==> src/rtl/if_id_register.sv <==
// -----------------------------------------------------------------------------
// if_id_register
//
// Pipeline register between the fetch (IF) and decode (ID) stages of a
// MIPS-style five-stage pipeline. It also detects load-use hazards against
// the instruction currently in EX.
//
// Register update priority on each rising clk edge: flush > hold > load.
//   flush : the held instruction becomes a NOP bubble (instr_out = 0,
//           valid_out = 0). pc_plus4_out is left untouched.
//   hold  : stall OR load_use_stall. Every register keeps its value.
//   load  : instr_out/pc_plus4_out/valid_out capture the fetch inputs. When
//           in_valid = 0, the word is forced to 0 so the bubble decodes as
//           a NOP.
//
// Ports
//   clk            in   1  rising-edge clock
//   reset_n        in   1  asynchronous active-low reset
//   instr_in       in  32  fetched instruction word
//   pc_plus4_in    in  32  PC+4 of the fetched instruction
//   in_valid       in   1  fetch inputs carry a real instruction
//   stall          in   1  external hold request
//   flush          in   1  discard the held instruction (taken branch/jump)
//   ex_mem_read    in   1  the instruction in EX is a load
//   ex_rt          in   5  destination register of the load in EX
//   in_ready       out  1  fetch may advance this cycle (NOT hold)
//   valid_out      out  1  the held instruction is real, not a bubble
//   instr_out      out 32  held instruction
//   pc_plus4_out   out 32  held PC+4
//   opcode..funct  out     decoded fields of instr_out
//   immediate      out 16  instr_out[15:0], feeds the sign extender
//   jump_target    out 26  instr_out[25:0]
//   load_use_stall out  1  load-use hazard detected (combinational)
// -----------------------------------------------------------------------------
module if_id_register (
   input  logic        clk,
   input  logic        reset_n,
   input  logic [31:0] instr_in,
   input  logic [31:0] pc_plus4_in,
   input  logic        in_valid,
   input  logic        stall,
   input  logic        flush,
   input  logic        ex_mem_read,
   input  logic [4:0]  ex_rt,
   output logic        in_ready,
   output logic        valid_out,
   output logic [31:0] instr_out,
   output logic [31:0] pc_plus4_out,
   output logic [5:0]  opcode,
   output logic [4:0]  rs,
   output logic [4:0]  rt,
   output logic [4:0]  rd,
   output logic [4:0]  shamt,
   output logic [5:0]  funct,
   output logic [15:0] immediate,
   output logic [25:0] jump_target,
   output logic        load_use_stall
);

   // Opcodes whose rt field is a source operand.
   localparam logic [5:0] OP_RTYPE = 6'h00;
   localparam logic [5:0] OP_BEQ   = 6'h04;
   localparam logic [5:0] OP_BNE   = 6'h05;
   localparam logic [5:0] OP_SW    = 6'h2B;

   localparam logic [31:0] NOP_WORD = 32'h0000_0000;

   logic uses_rt;
   logic hold;

   // Field decode: pure slices of the register, no extra pipeline delay.
   assign opcode      = instr_out[31:26];
   assign rs          = instr_out[25:21];
   assign rt          = instr_out[20:16];
   assign rd          = instr_out[15:11];
   assign shamt       = instr_out[10:6];
   assign funct       = instr_out[5:0];
   assign immediate   = instr_out[15:0];
   assign jump_target = instr_out[25:0];

   always_comb begin
      // NOTE: every signal driven here gets a default first, so no path
      // through the block leaves it unassigned and no latch is inferred.
      uses_rt = 1'b0;
      unique case (opcode)
         OP_RTYPE, OP_BEQ, OP_BNE, OP_SW: uses_rt = 1'b1;
         default:                         uses_rt = 1'b0;
      endcase
   end

   // $zero is never a real dependency, so ex_rt == 0 is excluded; this also
   // keeps NOPs and bubbles (rs = rt = 0) from ever raising the hazard.
   // The hazard persists while EX keeps ex_mem_read high; clearing it is the
   // job of the logic that inserts the EX bubble.
   assign load_use_stall = valid_out && ex_mem_read && (ex_rt != 5'd0) &&
                           ((ex_rt == rs) || (uses_rt && (ex_rt == rt)));

   assign hold     = stall || load_use_stall;
   assign in_ready = !hold;

   // NOTE: state registers use non-blocking assignments only, so every
   // register samples pre-edge values regardless of statement order.
   always_ff @(posedge clk or negedge reset_n) begin
      if (!reset_n) begin
         instr_out    <= NOP_WORD;
         pc_plus4_out <= 32'h0;
         valid_out    <= 1'b0;
      end else if (flush) begin
         // Squash only; the stale PC+4 is harmless behind valid_out = 0.
         instr_out <= NOP_WORD;
         valid_out <= 1'b0;
      end else if (!hold) begin
         instr_out    <= in_valid ? instr_in : NOP_WORD;
         pc_plus4_out <= pc_plus4_in;
         valid_out    <= in_valid;
      end
   end

endmodule

==> config.mk <==
export PLATFORM = ihp-sg13g2
export DESIGN_NAME = if_id_register
export DESIGN_NICKNAME = d
export VERILOG_FILES = /design/src/rtl/if_id_register.sv
export SDC_FILE = /design/constraint.sdc
export NUM_CORES = 1
export LEC_CHECK = 0
export BUFFER_PORTS_ARGS = -buffer_cell sg13g2_buf_2
export CELL_PAD_IN_SITES_DETAIL_PLACEMENT = 1
export CELL_PAD_IN_SITES_GLOBAL_PLACEMENT = 1
export CORE_MARGIN = 35
export CORE_UTILIZATION = 35
export DETAILED_ROUTE_END_ITERATION = 10
export PLACE_DENSITY = 0.89
export SLEW_MARGIN = 10
export SYNTH_ARGS = -nofsm -noshare
export SYNTH_HDL_FRONTEND = slang
export SYNTH_SLANG_ARGS = --single-unit
==> constraint.sdc <==
create_clock -name clk -period 1.86 [get_ports clk]
set_input_delay 0.372 -clock clk [delete_from_list [all_inputs] [get_ports clk]]
set_output_delay 0.372 -clock clk [all_outputs]
set_load 0.1 [all_outputs]
After elaboration in Yosys (flattened, before gate mapping)
Cells that the tools add are included.
{"block": "classes", "bitwise": 2, "n_eq_ne": 6, "muxes": 6, "reduce_logical": 11}
{"op": "32-bit two-way mux", "count": 3}
{"op": "6-bit by 3-bit equality test with 1-bit output (second input constant)", "count": 2}
{"op": "5-bit equality test", "count": 2}
{"op": "6-bit equality test (second input constant)", "count": 1}
{"op": "6-bit logical NOT", "count": 1}
{"op": "5-bit nonzero test", "count": 1}
{"op": "1-bit logical AND", "count": 4}
{"op": "4-bit OR reduction", "count": 1}
{"op": "1-bit two-way mux", "count": 3}
{"op": "1-bit logical OR", "count": 2}
{"op": "2-bit != test (second input constant)", "count": 1}
{"op": "1-bit inverter", "count": 2}
{"op": "2-bit AND reduction", "count": 1}
{"op": "1-bit logical NOT", "count": 1}
{"block": "word_totals", "elab_cells": 28, "register_bits": 65, "in_bits": 75}

Logic depth before layout (Yosys ltp)
Gate-level depths: netlist of run 1.
{"block": "depth", "ltp_word": 9, "ltp_mapped": 8, "depth_no_buf": 5}

Least setup slack after synthesis of run 1
Ideal clock, no wire load.
{"block": "synth_timing", "path_type": "reg-to-output", "startpoint": "register instr_out[28]", "endpoint": "output in_ready", "arrival_time_ns": 2.213, "path_stages_with_launch": 6, "setup_slack_ns": -0.725, "path_cell_list": "dfrbpq_1 > nand2b_1 > mux2_1 > nand4_1 > nand2_1 > nor2_1"}
{"block": "synth_between", "elab_chain_len": 8, "word_cells_on_any_way": 11, "cone_classes": "eq/ne: 3; mux: 1; reduce/logical: 7"}
{"element": "from (decl)", "line": "47", "rtl": "output logic [31:0] instr_out,"}
{"element": "from (signal assigned)", "line": "113", "rtl": "instr_out <= in_valid ? instr_in : NOP_WORD;"}
{"element": "6-bit by 3-bit equality test with 1-bit output, or another cell as far along", "line": "85", "rtl": "unique case (opcode)"}
{"element": "4-bit OR reduction (*)", "line": "85"}
{"element": "1-bit two-way mux (*)", "line": "85"}
{"element": "1-bit logical AND (*)", "line": "96", "rtl": "((ex_rt == rs) || (uses_rt && (ex_rt == rt)));"}
{"element": "1-bit logical OR (*)", "line": "96"}
{"element": "1-bit logical AND (*)", "line": "95", "rtl": "assign load_use_stall = valid_out && ex_mem_read && (ex_rt != 5'd0) &&"}
{"element": "named net load_use_stall", "line": "57", "rtl": "output logic load_use_stall"}
{"element": "1-bit logical OR (*)", "line": "98", "rtl": "assign hold = stall || load_use_stall;"}
{"element": "1-bit logical NOT (*)"}
{"element": "to (decl)", "line": "45", "rtl": "output logic in_ready,"}
The timed path passes the listed nets; every way through them passes the cells marked *.

Worst setup path in the final report of run 1
{"block": "layout_timing", "startpoint": "register instr_out[18]", "endpoint": "output load_use_stall"}
{"block": "layout_between", "elab_chain_len": 4}
{"element": "5-bit equality test", "line": "96"}
{"element": "1-bit logical AND", "line": "96"}
{"element": "1-bit logical OR", "line": "96"}
{"element": "1-bit logical AND", "line": "95"}
{"element": "to (decl)", "line": "57"}
Every way passes these cells.

==> results_dict.tcl, run 1 <==
set metrics [dict create \
    min_period_over_period 0.947 \
    globalRoutemetal2Util 0.167 \
    hold_violations 0 \
    path_clk_slew_ns 0.03 \
    cts.root.buffer_cell "sg13g2_buf_4" \
    worstSkewPairLatency_ns 0.33 \
    netlist_top_cells_area "sg13g2_dfrbpq_1, sg13g2_mux2_1, sg13g2_buf_1" \
    cts.sinks 65 \
    final_layout_size_suffix_gt1_frac 0.502 \
    synth.yosys.seq_area_share 0.529 \
    outcome "finished, violations left" \
    crit_path_max_incr_delay_ns 0.21 \
    routedLengthmetal2_mm 11.4 \
    cts_tree "done" \
    groute.usage.overall 0.0652 \
    die_area_sq_mm 0.0404 \
    synthesis.yosys.warnings 1 \
    vias 2736 \
    tightest_slew_ns 0.245 \
    layout_min_cycle_time_ns 1.76 \
    synth_top_cell_by_area "sg13g2_dfrbpq_1" \
    core-area_sq_mm 0.0163 \
    cts_buffers 17 \
    report.final.slew_viol_count 0 \
    metal3_usage 0.0998 \
    grt_use_metal4 0.00121 \
    final-setup-viol-count 0 \
    netlist_area_sq_mm 0.00601 \
    cts_hold_buf 0 \
    peakVddDrop_mv 6.12 \
    dr_wl_metal3_mm 8.71 \
    tapCellCount 0 \
    worstSetupStartpointType "register" \
    grt_first_pass_wirelength_mm 27.5 \
    synth_top_area_frac 0.529 \
    diodes 0 \
    antenna_found_initial 0 \
    nNetsFinal 580 \
    wl_mm 20.3 \
    fp.dieH_microns 201 \
    synth.net_count 399 \
    synth_seq_cells 65 \
    drcViolationCount 0 \
    placementRows 33 \
    totalNegativeSetupSlack_ns 0 \
    drtAntennaViolNets 0 \
    syn_inst 324 \
    path_cells "xor2_1, nor4_2, nand4_1, buf_1, nand2_2, buf_4" \
    yosysUniqueCellTypes 23 \
    maxCapViolations 0 \
    rsz0062_at_grt "no" \
    power.density_mw_per_mm2 532 \
    n_fill_cell 1134 \
    grt_remaining_overflow 0 \
    grt_pass1_vias 3079 \
    ios 216 \
    relSlewSlack 0.902 \
    dr_iter_0_viols 112 \
    drt-vias-per-instance 5.28 \
    slowest_stage "sg13g2_dfrbpq_2" \
    numPortBuffers 215 \
    clock_skew_ns 0.00784 \
    synth.avg_cell_area_sq_um 18.6 \
    cts-htree-levels 4 \
    globalRoute.busiestLayer "Metal2" \
    timing.critical_path.required_ns 1.49 \
    wl_per_cell_microns 39.2 \
    path_max_fanout 5 \
    start_util 0.368 \
    worst_setup_path_end_kind "primary output" \
    fmax_mhz 568 \
    power.static_leakage_uw 0.532 \
    cts_buffer_depth 2 \
    worst-endpoint-arrival_ns 1.39 \
    grt_max_degree 17 \
    wl_metal4_microns 223 \
    timing.hold.worst.class "input pin to register" \
    area_delta_synth_final_pct 32.3 \
    drt_pre_antenna_iters 4 \
    mostFrequentLayoutCells "sg13g2_buf_2, sg13g2_dfrbpq_1, sg13g2_nor3_1" \
    fin_total_pwr_uw 4240 \
    globalplace.congestion 0.610 \
    layout_commonest_cell "sg13g2_buf_2" \
    floorplan.die.width_microns 201 \
    criticalPathCategory "register to primary output" \
    fanout_violations 1 \
    violations "fanout limit" \
    hpwl_mm 17.7 \
]
==> flip-flops by register name, summed over array words and instances, names as in the netlist <==
register and flops:
instr_out 32, pc_plus4_out 32, valid_out 1
==> where the power goes <==
group | internal (uW) | switching (uW)
clock network | 671 | 413
logic | 235 | 823
registers | 2040 | 58.3
==> cells by family (layout without fill, tap and decap cells) <==
group | Yosys count | count (layout) | share of synthesized area
mux | 33 | 33 | 0.0995
buf+inv | 95 | 289 | 0.146
flops | 65 | 65 | 0.529
simple gates | 83 | 83 | 0.122
compound gates | 39 | 39 | 0.0811
xor+xnor | 9 | 9 | 0.0217
==> layer usage <==
metal	up-vias	share of wire
Metal5	-	0
Metal4	0	0.011
Metal3	23	0.43
Metal2	1263	0.56
Metal1	1450	-
==> metrics by stage <==
step           instances   util  cell area (sq um)  hold WS, ns  setup slack [ns]
6_report             518  0.487               7960        0.234            0.0989
5_1_grt              518  0.487               7960        0.195           0.00964
4_1_cts              517  0.487               7950        0.218            0.0481
3_5_place_dp         485  0.457               7470        0.310            0.0589
3_3_place_gp         485  0.457               7470        0.308             0.186
2_1_floorplan        324      -               6050        0.468            0.0281
==> repair_timing <==
item | 4_1_cts | 5_1_grt
pin swaps | 0 | 1
endpoints found under the setup margin | 2 | 2
setup buffers | 0 | 1
cloned | 0 | 0
gates resized for setup | 2 | 0
==> cells in the mapped netlist, drive strengths merged <==
cell	count
xor2	9
nand4	1
nand3	1
a21oi	4
nand2	35
mux2	33
a221oi	1
a21o	34
buf	93
and3	1
nor3	35
and4	1
nor4	3
or2	2
nor2	2
nand2b	2
dfrbpq	65
inv	2
==> critical path, delay by kind of cell, from the launching register on <==
kind,cells,cell delay (ns)
simple gates,3,0.42
buf+inv,2,0.31
flops,1,0.21
xor+xnor,1,0.12
==> area by class of cell <==
cell class,count,area [sq um],area share
Clock inverter,15,81.6,0.0103
Sequential cell,65,3210,0.403
Clock buffer,17,392,0.0492
Multi-Input combinational cell,164,1960,0.246
Timing Repair Buffer,255,2310,0.290
Inverter,2,10.9,0.00137
==> final timing paths <==
| kind | startpoint | to | slack [ns] | cells past startpoint |
|---|---|---|---|---|
| max in group asynchronous | reset_n | instr_out[19] | 1.10 | 3 |
| worst min register to register | pc_plus4_out[7] | pc_plus4_out[7] | 0.32 | 1 |
| worst min-delay path | pc_plus4_in[3] | pc_plus4_out[3] | 0.23 | 2 |
| worst max-delay path | instr_out[18] | load_use_stall | 0.1 | 6 |
| min in group asynchronous | reset_n | pc_plus4_out[1] | 0.28 | 1 |
| worst max register to register | instr_out[24] | instr_out[5] | 0.33 | 8 |
(Power assumes the default switching activity.)
==> run 2, diff against run 1 <==
PLACE_DENSITY = unset   (was 0.89)
PLACE_DENSITY_LB_ADDON = 0.1   (was unset)
==> results_dict.tcl, run 2 (same netlist as run 1, synthesis figures left out) <==
set metrics [dict create \
    outcome "finished, violations left" \
    violations "fanout limit" \
    fp.dieH_microns 201 \
    fin_ws_ns 0.0908 \
    dr_iter_0_viols 66 \
    fmax_mhz 565 \
    tapCellCount 0 \
    mostFrequentLayoutCells "sg13g2_buf_2, sg13g2_dfrbpq_1, sg13g2_nor3_1" \
    maxCapViolations 0 \
    internal_power_uw 2940 \
    worstSkewPairLatency_ns 0.33 \
    wl_per_cell_microns 38.0 \
    nNetsFinal 581 \
    die_area_sq_mm 0.0404 \
    worstSetupStartpointType "register" \
    cts_tree "done" \
    cts_buffers 17 \
    cts.root.buffer_cell "sg13g2_buf_4" \
    area_delta_synth_final_pct 32.2 \
    numPortBuffers 215 \
    power.share.sequential 0.495 \
    drt_pre_antenna_iters 4 \
    cts-htree-levels 4 \
    hold_path_depth 2 \
    slowest_stage "sg13g2_nand4_1" \
    power.density_mw_per_mm2 531 \
    drt-vias-per-instance 5.13 \
    tightest_slew_ns 0.240 \
    switchingPower_uw 1280 \
    cts.repair_timing.setup_buffer_count 0 \
    path_clk_slew_ns 0.03 \
    antenna_found_initial 0 \
    worstRegToRegCells 7 \
    ctsResizeCount 0 \
    timing.critical_path.required_ns 1.49 \
    multi_input_comb_area_sq_mm 0.00196 \
    placedInstanceArea_sq_mm 0.00748 \
    cts_buffer_depth 2 \
    fanout_violations 1 \
    crit_path_max_incr_delay_ns 0.25 \
    grt_first_pass_wirelength_mm 26.6 \
    cts.sinks 65 \
    layout.cell_area.non_filler_sq_mm 0.00795 \
    r2r-end "instr_out[2]" \
    clock_skew_ns 0.00349 \
    wl_mm 19.7 \
    grt_remaining_overflow 0 \
    n_fill_cell 1127 \
    peakVddDrop_mv 3.76 \
    hold_path_end "pc_plus4_out[13]" \
    core-area_sq_mm 0.0163 \
    grt_pass1_vias 3112 \
    start_util 0.368 \
    hpwl_mm 17.1 \
    rsz0062_at_grt "no" \
    placementRows 33 \
    power.share.combinational 0.248 \
    grt_max_degree 17 \
    diodes 0 \
    drtAntennaViolNets 0 \
    power.share.switching 0.304 \
    reg2reg_slack_ns 0.35 \
    groute.usage.overall 0.0638 \
    drcViolationCount 0 \
    report.final.slew_viol_count 0 \
    worstHoldStart "pc_plus4_in[13]" \
    final-setup-viol-count 0 \
    critical_path.reg2reg.startpoint "instr_out[24]" \
    place_ws_ns 0.143 \
    final_layout_size_suffix_gt1_frac 0.499 \
    floorplan.die.width_microns 201 \
    totalNegativeSetupSlack_ns 0 \
    power.static_leakage_uw 0.534 \
    power.clock.fraction 0.257 \
    worst-endpoint-arrival_ns 1.40 \
    vias 2661 \
    layout_commonest_cell "sg13g2_buf_2" \
    cts_hold_buf 0 \
    relSlewSlack 0.904 \
    path_cells "xor2_1, nor4_2, nand4_1, nand2_2, nor2_2, buf_2" \
    biggest_regs "instr_out x32, pc_plus4_out x32, valid_out x1" \
    path_max_fanout 5 \
    globalplace.congestion 0.596 \
    min_period_over_period 0.951 \
    timing.hold.worst.class "input pin to register" \
    worst_setup_path_end_kind "primary output" \
    hold_violations 0 \
    ios 216 \
    criticalPathCategory "register to primary output" \
    fin_total_pwr_uw 4220 \
    layout.area.seq_sq_mm 0.00321 \
    layout_min_cycle_time_ns 1.77 \
]
run 2: changes by cell type in the layout (fill, tap and decap cells not counted), sizes merged:
cell / change
buf: +1
run 2: worst max-delay path by stage:
stage                  startpoint            to  depth (start not counted)
finish              instr_out[19]      in_ready                          6
global route        instr_out[18]      in_ready                          6
CTS                 instr_out[19]      in_ready                          6
detailed placement       ex_rt[0]  instr_out[8]                          8
global placement         ex_rt[0]  instr_out[2]                          8
floorplan           instr_out[24]      in_ready                          5
run 2: critical path: cells and delay by family, from the launching register on:
kind          cells  cell delay (ns)
xor+xnor          1             0.11
buf+inv           1             0.20
flops             1             0.21
simple gates      4             0.56
run 2: final cells by class:
class / instances / area share
Timing Repair Buffer: 256 / 0.289
Multi-Input combinational cell: 164 / 0.247
Sequential cell: 65 / 0.404
Clock buffer: 17 / 0.0493
Clock inverter: 15 / 0.0103
Inverter: 2 / 0.00137
run 2: power by group through the flow:
stage / clock, uW / sequential, uW / combinational (uW)
after floorplan: 0 / 2530 / 382
after global placement: 0 / 2110 / 1050
after detailed placement: 0 / 2110 / 1060
after CTS: 1120 / 2090 / 1060
after global routing: 1180 / 2100 / 1090
final: 1090 / 2090 / 1050
run 2: per-stage QoR:
stage	std cells	hold WS, ns	util
3_3_place_gp	487	0.309	0.457
2_1_floorplan	324	0.468	-
5_1_grt	519	0.204	0.486
6_report	519	0.234	0.486
3_5_place_dp	487	0.310	0.457
4_1_cts	519	0.212	0.486
run 2: per-layer routing:
metal / up-vias / GRT usage / wire (microns)
Metal1: 1451 / - / -
Metal5: - / 0 / 0
Metal4: 0 / 0 / 16
Metal3: 8 / 0.113 / 9640
Metal2: 1202 / 0.144 / 10100
==> run 3, diff against run 2 <==
CORE_UTILIZATION = 37   (was 35)
==> results_dict.tcl, run 3 (same netlist as run 1, synthesis figures left out) <==
set metrics [dict create \
    numPortBuffers 215 \
    start_util 0.391 \
    drt_pre_antenna_iters 4 \
    cts.sinks 65 \
    final-setup-viol-count 0 \
    wl_mm 19.8 \
    ios 216 \
    worst_setup_path_end_kind "primary output" \
    fin_ws_ns 0.149 \
    power.density_mw_per_mm2 533 \
    timing.critical_path.required_ns 1.49 \
    r2r-end "pc_plus4_out[9]" \
    multi_input_comb_area_sq_mm 0.00196 \
    biggest_regs "instr_out x32, pc_plus4_out x32, valid_out x1" \
    cts_buffer_depth 2 \
    violations "fanout limit" \
    antenna_found_initial 0 \
    fp.dieH_microns 198 \
    die_area_sq_mm 0.0390 \
    critical_path.reg2reg.startpoint "instr_out[18]" \
    tightest_slew_ns 0.242 \
    critical_path.startpoint "instr_out[18]" \
    cts.root.buffer_cell "sg13g2_buf_4" \
    ctsResizeCount 0 \
    power.static_leakage_uw 0.471 \
    floorplan.die.width_microns 198 \
    drcViolationCount 0 \
    worstRegToRegCells 8 \
    final_layout_size_suffix_gt1_frac 0.486 \
    capturing_instance_or_port_of_the_critical_path "in_ready" \
    core-area_sq_mm 0.0154 \
    hold_violations 0 \
    vias 2724 \
    place_ws_ns 0.0746 \
    grt_max_degree 17 \
    hpwl_mm 17.1 \
    cts-htree-levels 4 \
    globalplace.congestion 0.585 \
    peakVddDrop_mv 6.91 \
    rsz0062_at_grt "no" \
    diodes 0 \
    path_clk_slew_ns 0.03 \
    wl_per_cell_microns 37.9 \
    criticalPathCategory "register to primary output" \
    worstSkewPairLatency_ns 0.33 \
    timing.hold.worst.class "input pin to register" \
    clock_skew_ns 0.00348 \
    cts_hold_buf 0 \
    grt_first_pass_wirelength_mm 27.4 \
    grt_pass1_vias 3189 \
    fanout_violations 1 \
    fmax_mhz 584 \
    layout_min_cycle_time_ns 1.71 \
    worst-endpoint-arrival_ns 1.34 \
    report.final.slew_viol_count 0 \
    layout.area.seq_sq_mm 0.00321 \
    grt_remaining_overflow 0 \
    cts.repair_timing.setup_buffer_count 0 \
    layout_commonest_cell "sg13g2_buf_2" \
    totalNegativeSetupSlack_ns 0 \
    groute.usage.overall 0.0667 \
    outcome "finished, violations left" \
    cts_tree "done" \
    placementRows 32 \
    drt-vias-per-instance 5.21 \
    reg2reg_slack_ns 0.38 \
    nNetsFinal 585 \
    cts_buffers 17 \
    min_period_over_period 0.920 \
    relSlewSlack 0.903 \
    dr_iter_0_viols 78 \
    path_max_fanout 5 \
    n_fill_cell 1065 \
    mostFrequentLayoutCells "sg13g2_buf_2, sg13g2_dfrbpq_1, sg13g2_buf_1" \
    maxCapViolations 0 \
    area_delta_synth_final_pct 32.2 \
    tapCellCount 0 \
    worstSetupStartpointType "register" \
    drtAntennaViolNets 0 \
]
run 3: where the power goes:
part | switching (uW) | internal [uW]
Clock | 429 | 672
Sequential | 56.3 | 2030
Combinational | 811 | 232
Total | 1300 | 2940
run 3: cell type report:
class / instances / area share
clock buffers: 17 / 0.0493
clock inverters: 15 / 0.0103
multi-input cells: 164 / 0.246
repair buffers: 260 / 0.289
inverters: 2 / 0.00137
flip-flops and latches: 65 / 0.404
run 3: worst min path at each step:
stage | startpoint | slack (ns) | cells past startpoint | endpoint
3_3_place_gp | pc_plus4_out[17] | 0.31 | 1 | pc_plus4_out[17]
3_5_place_dp | pc_plus4_out[21] | 0.31 | 1 | pc_plus4_out[21]
5_1_grt | pc_plus4_in[6] | 0.19 | 2 | pc_plus4_out[6]
6_report | pc_plus4_in[13] | 0.23 | 2 | pc_plus4_out[13]
4_1_cts | pc_plus4_in[10] | 0.21 | 2 | pc_plus4_out[10]
2_1_floorplan | reset_n | 0.47 | 0 | instr_out[0]
run 3: per-layer routing:
layer   GRT usage  up-vias  routed length [microns]
Metal4          0        0                       31
Metal1          -     1459                        -
Metal3      0.118       13                     9640
Metal2      0.152     1252                    10100
Metal5          0        -                        0
run 3: critical path: stages, from the launching register on:
cell and delay [ns]:
sg13g2_dfrbpq_2 0.21, sg13g2_xor2_1 0.11, sg13g2_nor4_2 0.17, sg13g2_nand4_1 0.20, sg13g2_nand2_2 0.08, sg13g2_nor2_2 0.04, sg13g2_buf_2 0.19
run 3: stage by stage:
step | cell area, sq um | total power (uW) | instances | utilization | hold slack (ns)
after CTS | 7940 | 4280 | 521 | 0.516 | 0.211
after global routing | 7950 | 4380 | 523 | 0.517 | 0.192
after detailed placement | 7470 | 3170 | 489 | 0.485 | 0.311
after floorplan | 6050 | 2910 | 324 | - | 0.468
after global placement | 7470 | 3160 | 489 | 0.485 | 0.309
final | 7950 | 4240 | 523 | 0.517 | 0.229
